File: config.mk
export PLATFORM = ihp-sg13g2
export DESIGN_NAME = maple_in
export DESIGN_NICKNAME = d
export VERILOG_FILES = /design/src/rtl/maple_pkg.sv /design/src/rtl/maple_rx_fifo.sv /design/src/rtl/maple_in.sv
export SDC_FILE = /design/constraint.sdc
export NUM_CORES = 1
export LEC_CHECK = 0
export ABC_AREA = 1
export BUFFER_PORTS_ARGS = -buffer_cell sg13g2_buf_2
export CAP_MARGIN = 20
export CELL_PAD_IN_SITES_DETAIL_PLACEMENT = 1
export CELL_PAD_IN_SITES_GLOBAL_PLACEMENT = 1
export CORE_MARGIN = 22
export CORE_UTILIZATION = 53
export CTS_CLUSTER_SIZE = 8
export DETAILED_ROUTE_END_ITERATION = 12
export MAX_ROUTING_LAYER = Metal4
export PLACE_DENSITY = 0.85
export SKIP_LAST_GASP = 1
export SLEW_MARGIN = 25
export SYNTH_ARGS = -nofsm -noshare
export SYNTH_HDL_FRONTEND = slang
export SYNTH_HIERARCHICAL = 1
export SYNTH_SLANG_ARGS = --single-unit
File: constraint.sdc
create_clock -name clk -period 2.5 [get_ports clk]
set_input_delay 0.125 -clock clk [delete_from_list [all_inputs] [get_ports clk]]
set_output_delay 0.125 -clock clk [all_outputs]
set_load 0.02 [all_outputs]
File: src/rtl/maple_pkg.sv
// Shared Maple bus definitions: decoder state encoding and framing pulse counts,
// used by both the receive decoder and the transmit path.
package maple_pkg;

    typedef enum logic [2:0] {
        ST_IDLE   = 3'd0,
        ST_START  = 3'd1,
        ST_DATA_A = 3'd2,
        ST_DATA_B = 3'd3,
        ST_END    = 3'd4
    } maple_state_e;

    localparam int START_PULSES = 4;
    localparam int END_PULSES   = 2;

    localparam int PULSE_W = 3;
    typedef logic [PULSE_W-1:0] pulse_cnt_t;

    // Saturating increment so a long pulse train cannot wrap back to a legal count.
    function automatic pulse_cnt_t pulse_inc(input pulse_cnt_t cnt);
        return (cnt == '1) ? cnt : cnt + pulse_cnt_t'(1);
    endfunction

endpackage

File: src/rtl/maple_rx_fifo.sv
// First-word-fall-through byte FIFO for decoded Maple data; a full FIFO still
// accepts a push when a pop happens in the same cycle.
module maple_rx_fifo
    import maple_pkg::*;
#(
    parameter int DEPTH = 16
) (
    input  logic       clk,
    input  logic       rst,
    input  logic       i_push,
    input  logic       i_pop,
    input  logic       i_clear,
    input  logic [7:0] i_data,
    output logic [7:0] o_data,
    output logic       o_empty,
    output logic       o_full
);

    localparam int AW = $clog2(DEPTH);

    logic [7:0]  r_mem [DEPTH];
    logic [AW:0] r_wr_ptr;
    logic [AW:0] r_rd_ptr;
    logic [AW:0] w_count;
    logic        w_do_push;
    logic        w_do_pop;

    assign w_count   = r_wr_ptr - r_rd_ptr;
    assign o_empty   = (w_count == '0);
    assign o_full    = w_count[AW];
    assign w_do_pop  = i_pop & ~o_empty;
    assign w_do_push = i_push & (~o_full | i_pop);
    assign o_data    = o_empty ? 8'h00 : r_mem[r_rd_ptr[AW-1:0]];

    always_ff @(posedge clk) begin
        if (rst) begin
            r_wr_ptr <= '0;
            r_rd_ptr <= '0;
        end else if (i_clear) begin
            r_wr_ptr <= '0;
            r_rd_ptr <= '0;
        end else begin
            if (w_do_push) r_wr_ptr <= r_wr_ptr + 1'b1;
            if (w_do_pop)  r_rd_ptr <= r_rd_ptr + 1'b1;
        end
    end

    // NOTE: storage is deliberately not reset; the pointers alone define which entries are valid.
    always_ff @(posedge clk) begin
        if (w_do_push && !i_clear) r_mem[r_wr_ptr[AW-1:0]] <= i_data;
    end

endmodule

File: src/rtl/maple_in.sv
// Maple bus receive decoder: synchronises SDCKA/SDCKB, decodes start pattern,
// alternating-phase data bits and end pattern, and buffers bytes in a FIFO.
module maple_in
    import maple_pkg::*;
#(
    parameter int DEPTH   = 16,
    parameter int TIMEOUT = 4095
) (
    input  logic        clk,
    input  logic        rst,
    input  logic        enable,
    input  logic        clear,
    input  logic        in_p1,
    input  logic        in_p5,
    input  logic        rx_pop,
    output logic [7:0]  rx_data,
    output logic        rx_valid,
    output logic        busy,
    output logic        frame_done,
    output logic        frame_err,
    output logic        overflow,
    output logic [10:0] byte_count
);

    localparam int TW = $clog2(TIMEOUT + 1);

    logic r_p1_s1, r_p1_cur, r_p1_prev;
    logic r_p5_s1, r_p5_cur, r_p5_prev;

    always_ff @(posedge clk) begin
        if (rst) begin
            {r_p1_s1, r_p1_cur, r_p1_prev} <= 3'b111;
            {r_p5_s1, r_p5_cur, r_p5_prev} <= 3'b111;
        end else begin
            {r_p1_s1, r_p1_cur, r_p1_prev} <= {in_p1, r_p1_s1, r_p1_cur};
            {r_p5_s1, r_p5_cur, r_p5_prev} <= {in_p5, r_p5_s1, r_p5_cur};
        end
    end

    logic w_p1_fall, w_p1_rise, w_p5_fall, w_p5_rise;
    logic w_p1_edge, w_p5_edge;

    assign w_p1_fall = r_p1_prev & ~r_p1_cur;
    assign w_p1_rise = ~r_p1_prev & r_p1_cur;
    assign w_p5_fall = r_p5_prev & ~r_p5_cur;
    assign w_p5_rise = ~r_p5_prev & r_p5_cur;
    assign w_p1_edge = r_p1_prev ^ r_p1_cur;
    assign w_p5_edge = r_p5_prev ^ r_p5_cur;

    maple_state_e r_state, w_next_state;
    pulse_cnt_t   r_pulse_cnt, w_pulse_nxt;
    logic [2:0]   r_bit_cnt, w_bit_nxt;
    logic [6:0]   r_shift;
    logic [10:0]  r_byte_count;
    logic [TW-1:0] r_tmo_cnt;
    logic         r_done, r_err, r_ovf;
    logic         w_timeout, w_set_err, w_set_done, w_start;
    logic         w_bit_valid, w_bit_value, w_push;
    logic [7:0]   w_byte;
    logic         w_fifo_empty, w_fifo_full;

    assign w_timeout = (r_tmo_cnt == TW'(TIMEOUT));

    always_ff @(posedge clk) begin
        if (rst) begin
            r_tmo_cnt <= '0;
        end else if (r_state == ST_IDLE || w_p1_edge || w_p5_edge) begin
            r_tmo_cnt <= '0;
        end else if (!w_timeout) begin
            r_tmo_cnt <= r_tmo_cnt + 1'b1;
        end
    end

    // NOTE: every output of this block gets a default first, so no path can infer a latch.
    always_comb begin
        w_next_state = r_state;
        w_pulse_nxt  = r_pulse_cnt;
        w_bit_nxt    = r_bit_cnt;
        w_bit_valid  = 1'b0;
        w_bit_value  = 1'b0;
        w_set_err    = 1'b0;
        w_set_done   = 1'b0;
        w_start      = 1'b0;

        if (!enable) begin
            w_next_state = ST_IDLE;
        end else if (r_state != ST_IDLE && ((w_p1_edge && w_p5_edge) || w_timeout)) begin
            w_set_err    = 1'b1;
            w_next_state = ST_IDLE;
        end else begin
            case (r_state)
                ST_IDLE: begin
                    if (w_p1_fall && r_p5_cur && r_p5_prev) begin
                        w_next_state = ST_START;
                        w_pulse_nxt  = '0;
                        w_start      = 1'b1;
                    end
                end
                ST_START: begin
                    if (w_p1_rise) begin
                        if (r_pulse_cnt == pulse_cnt_t'(START_PULSES)) begin
                            w_next_state = ST_DATA_A;
                            w_bit_nxt    = '0;
                        end else begin
                            w_set_err    = 1'b1;
                            w_next_state = ST_IDLE;
                        end
                    end else if (w_p5_fall && !r_p1_cur) begin
                        w_pulse_nxt = pulse_inc(r_pulse_cnt);
                    end
                end
                ST_DATA_A: begin
                    if (w_p1_fall) begin
                        w_bit_valid  = 1'b1;
                        w_bit_value  = r_p5_cur;
                        w_next_state = ST_DATA_B;
                    end else if (w_p5_fall && r_p1_cur) begin
                        w_next_state = ST_END;
                        w_pulse_nxt  = '0;
                    end
                end
                ST_DATA_B: begin
                    if (w_p5_fall) begin
                        w_bit_valid  = 1'b1;
                        w_bit_value  = r_p1_cur;
                        w_next_state = ST_DATA_A;
                    end
                end
                ST_END: begin
                    if (w_p5_rise) begin
                        if (r_pulse_cnt == pulse_cnt_t'(END_PULSES) && r_bit_cnt == 3'd0) begin
                            w_set_done = 1'b1;
                        end else begin
                            w_set_err = 1'b1;
                        end
                        w_next_state = ST_IDLE;
                    end else if (w_p1_fall && !r_p5_cur) begin
                        if (r_pulse_cnt == pulse_cnt_t'(END_PULSES)) begin
                            w_set_err    = 1'b1;
                            w_next_state = ST_IDLE;
                        end else begin
                            w_pulse_nxt = pulse_inc(r_pulse_cnt);
                        end
                    end
                end
                default: w_next_state = ST_IDLE;
            endcase
        end

        // The 3-bit counter wraps 7 -> 0 on the eighth bit, so every byte restarts in DATA_A.
        if (w_bit_valid) w_bit_nxt = r_bit_cnt + 3'd1;
    end

    assign w_byte = {r_shift, w_bit_value};
    assign w_push = w_bit_valid && (r_bit_cnt == 3'd7);

    always_ff @(posedge clk) begin
        if (rst) begin
            r_state      <= ST_IDLE;
            r_pulse_cnt  <= '0;
            r_bit_cnt    <= '0;
            r_shift      <= '0;
            r_byte_count <= '0;
            r_done       <= 1'b0;
            r_err        <= 1'b0;
            r_ovf        <= 1'b0;
        end else begin
            r_state     <= w_next_state;
            r_pulse_cnt <= w_pulse_nxt;
            r_bit_cnt   <= w_bit_nxt;
            if (w_bit_valid) r_shift <= w_byte[6:0];
            if (clear) begin
                r_byte_count <= '0;
                r_done       <= 1'b0;
                r_err        <= 1'b0;
                r_ovf        <= 1'b0;
            end else begin
                if (w_set_err)  r_err  <= 1'b1;
                if (w_set_done) r_done <= 1'b1;
                if (w_push && w_fifo_full && !rx_pop) r_ovf <= 1'b1;
                if (w_start) begin
                    r_byte_count <= '0;
                end else if (w_push && r_byte_count != 11'h7FF) begin
                    r_byte_count <= r_byte_count + 11'd1;
                end
            end
        end
    end

    maple_rx_fifo #(
        .DEPTH (DEPTH)
    ) u_fifo (
        .clk     (clk),
        .rst     (rst),
        .i_push  (w_push),
        .i_pop   (rx_pop),
        .i_clear (clear),
        .i_data  (w_byte),
        .o_data  (rx_data),
        .o_empty (w_fifo_empty),
        .o_full  (w_fifo_full)
    );

    assign rx_valid   = ~w_fifo_empty;
    assign busy       = (r_state != ST_IDLE);
    assign frame_done = r_done;
    assign frame_err  = r_err;
    assign overflow   = r_ovf;
    assign byte_count = r_byte_count;

endmodule

==> results of run 1 <==
==> power breakdown <==
| group | total (mW) | internal (mW) | switching [mW] |
|---|---|---|---|
| clock | 2.86 | 1.90 | 0.958 |
| combinational | 0.0770 | 0.0141 | 0.0627 |
| sequential | 4.11 | 4.11 | 0.00164 |
| total | 7.05 | 6.03 | 1.02 |
==> cell families (layout without fill, tap and decap cells) <==
| kind of cell | Yosys count | in the layout | share of synthesized area, % |
|---|---|---|---|
| other | 2 | 190 | 0.0778 |
| AND/OR/NAND/NOR | 725 | 725 | 32.0 |
| flip-flops | 190 | 190 | 49.9 |
| AO/OA/AOI/OAI | 172 | 172 | 8.49 |
| XOR/XNOR | 10 | 10 | 0.778 |
| buffers and inverters | 198 | 304 | 8.38 |
| multiplexers | 4 | 4 | 0.389 |
==> per-stage QoR <==
stage | utilization, % | instances | total power, mW | cell area (um^2)
floorplan | - | 1489 | 4.20 | 20000
global placement | 58.0 | 1541 | 4.21 | 20100
detailed placement | 58.0 | 1541 | 4.22 | 20100
CTS | 62.6 | 1595 | 7.06 | 21700
global route | 62.6 | 1595 | 7.21 | 21700
finish | 62.6 | 1595 | 7.05 | 21700
==> path summary, 6_finish.rpt <==
path	slack (ns)	to	start	cells past startpoint
hold reg to reg	0.27	r_p5_cur	r_p5_s1	1
setup reg to reg	0.34	u_fifo/r_mem[13][3]	r_state[1]	11
hold / removal	0.05	frame_err	enable	4
setup / recovery	0.33	rx_data[1]	u_fifo/r_wr_ptr[0]	11
==> synthesized netlist by cell type (2+ instances only) <==
master / count
buf_1: 59
nor2_2: 4
tiehi: 2
nor3_2: 2
xnor2_1: 7
nand2b_1: 29
mux2_1: 4
a21oi_2: 2
nand3_1: 198
nand2_1: 319
xor2_1: 3
nor2b_1: 10
o21ai_1: 74
nor3_1: 24
buf_8: 16
and2_1: 4
a21oi_1: 91
dfrbpq_1: 190
buf_4: 5
nor2_1: 88
nand3b_1: 3
a21o_1: 2
nor4_1: 2
nand2_2: 30
inv_1: 115
inv_2: 2
nor2b_2: 9
a22oi_1: 3
==> critical path: stages, from the launching register on <==
cell,delay (ns)
dfrbpq_1,0.23
inv_1,0.09
nand2_1,0.10
a21oi_2,0.10
inv_1,0.06
nand2_2,0.05
nand2_2,0.06
xnor2_1,0.14
nor3_1,0.33
buf_1,0.28
a21oi_1,0.10
buf_2,0.12
==> per-layer routing <==
layer	share of wire [%]	routed length (um)	vias up
Metal5	0	0	-
Metal4	2.4	975	0
Metal3	41	16900	165
Metal2	56	23000	4163
Metal1	-	-	4739
==> cell usage in the layout, fill, tap and decap left out, types with 7 or more instances in the layout <==
cell type | synthesis | layout
a21oi_1 | 91 | 91
buf_1 | 59 | 98
buf_16 | 1 | 16
buf_2 | 0 | 35
buf_8 | 16 | 33
dfrbpq_1 | 190 | 190
inv_1 | 115 | 117
nand2_1 | 319 | 319
nand2_2 | 30 | 30
nand2b_1 | 29 | 29
nand3_1 | 198 | 198
nor2_1 | 88 | 88
nor2b_1 | 10 | 10
nor2b_2 | 9 | 9
nor3_1 | 24 | 24
o21ai_1 | 74 | 74
tiehi | 2 | 190
xnor2_1 | 7 | 7
==> state kept, by name, indices dropped and copies added (netlist names), 3 cells and up, named ones only <==
name	flops
u_fifo/r_mem	128
u_fifo/r_rd_ptr	5
r_bit_cnt	3
r_tmo_cnt	12
byte_count	11
r_state	3
r_pulse_cnt	3
u_fifo/r_wr_ptr	5
r_shift	7
==> layout make-up <==
type | count | area (um^2) | area share [%]
clock inverter | 2 | 10.9 | 0.0502
tie | 190 | 1380 | 6.36
sequential | 190 | 9310 | 42.9
inverter | 117 | 640 | 2.95
multi-input combinational | 911 | 7770 | 35.8
timing repair buffer | 136 | 1080 | 4.97
clock buffer | 49 | 1500 | 6.93
==> results.sh, run 1 <==
export IMPL_postCtsHoldBufs=3
export IMPL_cp_max_fo=8
export IMPL_drc=0
export IMPL_die_y_um=232
export IMPL_drtPass1Iterations=4
export IMPL_cts_max_path_buffers=3
export IMPL_area_delta_synth_final_pct=16.3
export IMPL_pre_cts_ws_ns=0.380
export IMPL_cap_viol_max_count=0
export IMPL_required_ns=2.38
export IMPL_setup_viol_count_final=0
export IMPL_fin_skew_ns=0.0160
export IMPL_num_vias=9067
export IMPL_whs_ns=0.0515
export IMPL_hold_violations=0
export IMPL_tns_ns=0
export IMPL_grt_total_usage_pct=14.1
export IMPL_die_area_um2=53700
export IMPL_ioPinCount=31
export IMPL_io_buffer_count=30
export IMPL_start_util_pct=53.8
export IMPL_synth_flop_cell="dfrbpq_1"
export IMPL_gp_congestion=0.602
export IMPL_post_cts_setup_buffers=0
export IMPL_irDropWorstVdd_v=0.0128
export IMPL_rows=49
export IMPL_clkLatencyLatePin_ns=0.39
export IMPL_cts_tree="done"
export IMPL_synth_top_cell_by_area="dfrbpq_1"
export IMPL_grt_max_degree=17
export IMPL_drt_wl_total_um=40900
export IMPL_fillers=2447
export IMPL_numCtsBuffers=49
export IMPL_hold_class="input pin to register"
export IMPL_drv_fanout=1
export IMPL_gr_total_overflow=0
export IMPL_slew_violations=0
export IMPL_status="finished, violations left"
export IMPL_syn_area_um2=18700
export IMPL_grt_pass1_vias=9708
export IMPL_antenna_left=0
export IMPL_use_metal4_pct=0.0650
export IMPL_drive_above_1_share_pct=8.40
export IMPL_post_drt_wl_per_cell_um=25.6
export IMPL_nWellTaps=0
export IMPL_syn_area_per_cell_um2=14.3
export IMPL_core_area_um2=34700
export IMPL_crit_type="register to output pin"
export IMPL_grt_pass1_wl_um=64900
export IMPL_diodes=0
export IMPL_final_net_count=1602
export IMPL_synthCells=1301
export IMPL_violations="max-fanout violations"
export IMPL_netlist_area_leader_share_pct=49.9
export IMPL_ys_seq_area_share_pct=49.9
export IMPL_dp_hpwl_um=30700
export IMPL_power_density_nw_per_um2=325
export IMPL_period_share_pct=87.0
export IMPL_root_buffer="buf_8"
export IMPL_rsz0062_at_grt="no"
export IMPL_ys_seq_elements=190
export IMPL_setup_ws_ns=0.325
export IMPL_antenna_found_initial=0
export IMPL_top_usage_layer="Metal2"
export IMPL_via_per_inst=5.68
export IMPL_cp_start_kind="register"
export IMPL_fmax_mhz=460
export IMPL_yosysUniqueCellTypes=32
export IMPL_ctsResizeCount=0
export IMPL_yosysWarnings=4
export IMPL_clkTransAtPathRegs_ns=0.03
export IMPL_htree_levels=5
export IMPL_ys_top_cells_by_area="dfrbpq_1 (50%), nand2_1 (12%), nand3_1 (9.6%)"
export IMPL_worst_slew_pin_slew_ns=0.471
export IMPL_clock_sinks=190
export IMPL_die_x_um=232
export IMPL_cp_arrival_ns=2.05
export IMPL_end_kind="output pin"
export IMPL_maxSlewHeadroom_pct=81.2
export IMPL_fin_crit_ns=2.17
export IMPL_leakagePower_nw=730
export IMPL_use_metal3_pct=15.3
export IMPL_drtIter0Drc=497
export IMPL_metal2_usage_pct=26.6
No activity file was read; power rests on OpenSTA's default activity.
==> run 2, diff against run 1 <==
SYNTH_HIERARCHICAL = default   (was 1)
==> results.sh, run 2 <==
export IMPL_drive_above_1_share_pct=7.15
export IMPL_power_density_nw_per_um2=339
export IMPL_drc=0
export IMPL_violations="max-fanout violations"
export IMPL_cap_viol_max_count=0
export IMPL_grt_pass1_wl_um=61000
export IMPL_final_net_count=1475
export IMPL_pre_cts_ws_ns=0.291
export IMPL_grt_pass1_vias=9059
export IMPL_period_share_pct=88.5
export IMPL_dp_hpwl_um=29500
export IMPL_placed_cell_area_um2=19200
export IMPL_worst_slew_pin_slew_ns=0.559
export IMPL_die_area_um2=51400
export IMPL_synthCells=1185
export IMPL_yosysWarnings=1
export IMPL_rsz0062_at_grt="no"
export IMPL_die_y_um=227
export IMPL_drv_fanout=1
export IMPL_slew_violations=0
export IMPL_dp_cells=1411
export IMPL_drt_wl_total_um=38400
export IMPL_end_kind="register"
export IMPL_antenna_found_initial=0
export IMPL_num_vias=8737
export IMPL_hold_class="input pin to register"
export IMPL_netlist_area_leader_share_pct=52.6
export IMPL_drtIter0Drc=492
export IMPL_gr_total_overflow=0
export IMPL_syn_area_um2=17700
export IMPL_synth_cells_most_frequent="nand2_1 (217), dfrbpq_1 (190), o21ai_1 (161)"
export IMPL_hold_violations=0
export IMPL_root_buffer="buf_8"
export IMPL_die_x_um=227
export IMPL_synth_top_cell_by_area="dfrbpq_1"
export IMPL_ys_seq_elements=190
export IMPL_cp_max_fo=8
export IMPL_irDropWorstVdd_v=0.00629
export IMPL_setup_viol_count_final=0
export IMPL_leakagePower_nw=702
export IMPL_synth_flop_cell="dfrbpq_1"
export IMPL_ys_top_cells_by_area="dfrbpq_1 (53%), nand2_1 (8.9%), o21ai_1 (8.3%)"
export IMPL_start_util_pct=53.5
export IMPL_cp_start_kind="register"
export IMPL_gp_congestion=0.619
export IMPL_design_area_um2=20800
export IMPL_largest_register_ffs=128
export IMPL_r2r_cells=13
export IMPL_mostFrequentLayoutCell="nand2_1"
export IMPL_io_buffer_count=30
export IMPL_area_delta_synth_final_pct=17.5
export IMPL_layout_cells_non_filler=1468
export IMPL_grt_total_usage_pct=14.0
export IMPL_fin_crit_ns=2.21
export IMPL_clkLatencyLatePin_ns=0.38
export IMPL_maxSlewHeadroom_pct=77.7
export IMPL_r2r_start="r_tmo_cnt[3]"
export IMPL_via_per_inst=5.95
export IMPL_ioPinCount=31
export IMPL_fin_skew_ns=0.00923
export IMPL_yosysMostFrequentCell="nand2_1"
export IMPL_numCtsBuffers=49
export IMPL_ff2ff_setup_slack_ns=0.29
export IMPL_crit_type="register to register"
export IMPL_ys_seq_area_share_pct=52.6
export IMPL_final_core_util_pct=62.8
export IMPL_ctsResizeCount=0
export IMPL_startpoint="r_tmo_cnt[3]"
export IMPL_tns_ns=0
export IMPL_nWellTaps=0
export IMPL_cp_arrival_ns=2.45
export IMPL_required_ns=2.73
export IMPL_drtPass1Iterations=4
export IMPL_diodes=0
export IMPL_syn_area_per_cell_um2=14.9
export IMPL_rows=48
export IMPL_crit_end="u_fifo.r_mem[12][7]"
export IMPL_status="finished, violations left"
export IMPL_post_drt_wl_per_cell_um=26.2
export IMPL_cts_tree="done"
export IMPL_antenna_left=0
export IMPL_yosysUniqueCellTypes=32
export IMPL_htree_levels=5
export IMPL_r2r_end="u_fifo.r_mem[12][7]"
export IMPL_clkTransAtPathRegs_ns=0.03
export IMPL_clock_sinks=190
export IMPL_final_cell_mix="nand2_1 (217), dfrbpq_1 (190), tiehi (190), o21ai_1 (161), inv_1 (124)"
export IMPL_core_area_um2=33100
export IMPL_grt_max_degree=17
export IMPL_cts_max_path_buffers=3
export IMPL_fmax_mhz=452
export IMPL_setup_ws_ns=0.287
## run 2: worst min path at each step
stage	cells past startpoint	endpoint	startpoint	slack [ns]
6_report	4	overflow	rx_pop	0.03
3_5_place_dp	1	r_p1_cur	r_p1_s1	0.26
4_1_cts	4	overflow	rx_pop	0.02
3_3_place_gp	1	r_p1_cur	r_p1_s1	0.26
5_1_grt	4	overflow	rx_pop	0.04
2_1_floorplan	1	r_p1_s1	in_p1	0.22
## run 2: per-layer routing
metal / share of wire (%) / routed length [um] / up-vias / GRT usage, %
Metal3: 40 / 15300 / 237 / 14.2
Metal2: 55 / 21200 / 4057 / 27.3
Metal1: - / - / 4443 / -
Metal4: 5.0 / 1920 / 0 / 0.455
Metal5: 0 / 0 / - / -
## run 2: cell type report
type | instances | area [um^2]
Clock buffer | 49 | 1500
Clock inverter | 2 | 10.9
Fill cell | 2295 | 12300
Inverter | 127 | 711
Multi-Input combinational cell | 775 | 6790
Sequential cell | 190 | 9310
Tie cell | 190 | 1380
Timing Repair Buffer | 135 | 1090
## run 2: repair_timing
| action | 4_1_cts | 5_1_grt |
|---|---|---|
| hold buffers | 4 | 0 |
| endpoints found under the hold margin | 8 | 0 |
| setup buffers | 0 | 2 |
| endpoints found under the setup margin | 0 | 10 |
## run 2: logic make-up after synthesis
logic type | Yosys count | synth area share (%)
simple gates | 487 | 23.1
compound gates | 279 | 14.5
buf+inv | 219 | 9.01
flops | 190 | 52.6
xor+xnor | 9 | 0.738
other cells | 1 | 0.0410
## run 2: report_power, final
part	switching, mW	internal [mW]
logic	0.0624	0.0146
registers	0.00130	4.11
clock network	0.957	1.90
## run 2: per-stage QoR
step	hold WS (ns)	power, mW
3_5_place_dp	0.263	4.21
2_1_floorplan	0.222	4.20
3_3_place_gp	0.258	4.21
5_1_grt	0.0401	7.21
4_1_cts	0.0185	7.06
6_report	0.0267	7.05
## run 2: worst max-delay path: stages (launching register included)
cell and delay, ns:
dfrbpq_1 0.21, nand2_2 0.05, nor2b_2 0.04, nand3_1 0.06
nor2b_1 0.05, nand3_1 0.13, nand2_2 0.07, nand2_2 0.05
nand4_1 0.39, nor2_2 0.20, buf_1 0.19, nand3_1 0.27
buf_1 0.21, o21ai_1 0.14
==> run 3, diff against run 2 <==
HOLD_SLACK_MARGIN = 0.1   (was default)
==> results.sh, run 3 (synthesized netlist as in run 2, its figures left out) <==
export IMPL_gr_total_overflow=0
export IMPL_ctsResizeCount=0
export IMPL_cp_arrival_ns=2.46
export IMPL_worst_slew_pin_slew_ns=0.550
export IMPL_clock_sinks=190
export IMPL_cts_tree="done"
export IMPL_cts_max_path_buffers=3
export IMPL_fillers=2290
export IMPL_power_density_nw_per_um2=339
export IMPL_drc=0
export IMPL_dp_hpwl_um=29500
export IMPL_drv_fanout=1
export IMPL_crit_type="register to register"
export IMPL_post_drt_wl_per_cell_um=26.3
export IMPL_leakagePower_nw=701
export IMPL_die_y_um=227
export IMPL_largest_register_ffs=128
export IMPL_cp_slowest_cell="nand4_1"
export IMPL_mostFrequentLayoutCell="nand2_1"
export IMPL_drive_above_1_share_pct=7.14
export IMPL_cp_max_fo=8
export IMPL_clkLatencyLatePin_ns=0.38
export IMPL_nWellTaps=0
export IMPL_crit_chain="nand2_2, nor2b_2, nand3_1, nor2b_1, nand3_1, nand2_2, nand2_2, nand4_1, nor3_2, buf_1, buf_1, buf_1, nand4_1, nand2_1"
export IMPL_dp_cells=1411
export IMPL_rows=48
export IMPL_fin_crit_ns=2.21
export IMPL_fin_skew_ns=0.00879
export IMPL_die_x_um=227
export IMPL_drtPass1Iterations=5
export IMPL_rsz0062_at_grt="no"
export IMPL_drtIter0Drc=498
export IMPL_io_buffer_count=30
export IMPL_antenna_left=0
export IMPL_drt_wl_total_um=38600
export IMPL_hold_class="register to register"
export IMPL_grt_pass1_wl_um=61100
export IMPL_antenna_found_initial=0
export IMPL_end_kind="register"
export IMPL_die_area_um2=51400
export IMPL_required_ns=2.75
export IMPL_via_per_inst=5.93
export IMPL_cap_viol_max_count=0
export IMPL_gp_congestion=0.619
export IMPL_root_buffer="buf_8"
export IMPL_start_util_pct=53.5
export IMPL_tns_ns=0
export IMPL_clkTransAtPathRegs_ns=0.03
export IMPL_num_vias=8710
export IMPL_fmax_mhz=452
export IMPL_irDropWorstVdd_v=0.00618
export IMPL_slew_violations=0
export IMPL_grt_max_degree=17
export IMPL_period_share_pct=88.4
export IMPL_ioPinCount=31
export IMPL_maxSlewHeadroom_pct=78.0
export IMPL_area_delta_synth_final_pct=17.6
export IMPL_final_net_count=1477
export IMPL_layout_cells_non_filler=1470
export IMPL_cp_start_kind="register"
export IMPL_violations="max-fanout violations"
export IMPL_final_cell_mix="nand2_1 (217), dfrbpq_1 (190), tiehi (190), o21ai_1 (161), inv_1 (124)"
export IMPL_slowest_delay_ns=0.39
export IMPL_diodes=0
export IMPL_status="finished, violations left"
export IMPL_htree_levels=5
export IMPL_core_area_um2=33100
export IMPL_hold_violations=0
export IMPL_grt_total_usage_pct=14.0
export IMPL_p_total_mw=7.05
export IMPL_grt_pass1_vias=9063
export IMPL_setup_viol_count_final=0
export IMPL_numCtsBuffers=49
[run 3: cell count changes in the layout (fill, tap and decap cells not counted)]
cell and change:
dlygate4sd3_1 +2
[run 3: path summary, 6_finish.rpt]
| path | start | to | slack, ns | cells past startpoint |
|---|---|---|---|---|
| worst min-delay path | r_p5_s1 | r_p5_cur | 0.27 | 1 |
| worst max register to register | r_tmo_cnt[3] | u_fifo.r_mem[13][7] | 0.29 | 14 |
| worst max-delay path | r_tmo_cnt[3] | u_fifo.r_mem[13][7] | 0.29 | 14 |
| worst min register to register | r_p5_s1 | r_p5_cur | 0.27 | 1 |
[run 3: critical path, delay by kind of cell, from the launching register on]
family | cells | cell delay, ns
flip-flops | 1 | 0.21
AND/OR/NAND/NOR | 11 | 1.32
buffers and inverters | 3 | 0.55
[run 3: stage by stage]
step / area [um^2] / setup slack (ns) / utilization (%) / hold slack [ns]
5_1_grt: 20800 / 0.0330 / 62.9 / 0.252
3_3_place_gp: 19200 / 0.366 / 57.9 / 0.258
6_report: 20800 / 0.289 / 62.9 / 0.271
4_1_cts: 20800 / 0.250 / 62.8 / 0.252
3_5_place_dp: 19200 / 0.291 / 57.9 / 0.263
2_1_floorplan: 19100 / 0.992 / - / 0.222
[run 3: what timing repair did]
action	CTS	global route
setup buffers	0	2
endpoints found under the setup margin	0	10
hold buffers	6	0
hold endpoints to repair	16	0
[run 3: routing by layer]
metal	up-vias	track usage, %	routed length (um)
Metal2	4053	27.4	21600
Metal4	0	0.455	1710
Metal5	-	-	0
Metal3	211	14.2	15300
Metal1	4446	-	-
[run 3: area by class of cell]
type,instances,area (um^2),area share (%)
Inverter,127,711,3.42
Timing Repair Buffer,137,1120,5.37
Multi-Input combinational cell,775,6790,32.6
Clock buffer,49,1500,7.23
Sequential cell,190,9310,44.7
Clock inverter,2,10.9,0.0523
Tie cell,190,1380,6.62
[run 3: power breakdown]
group          switching [mW]  internal [mW]  total, mW
Sequential            0.00130           4.11       4.11
Combinational          0.0629         0.0163     0.0793
Clock                   0.957           1.90       2.86
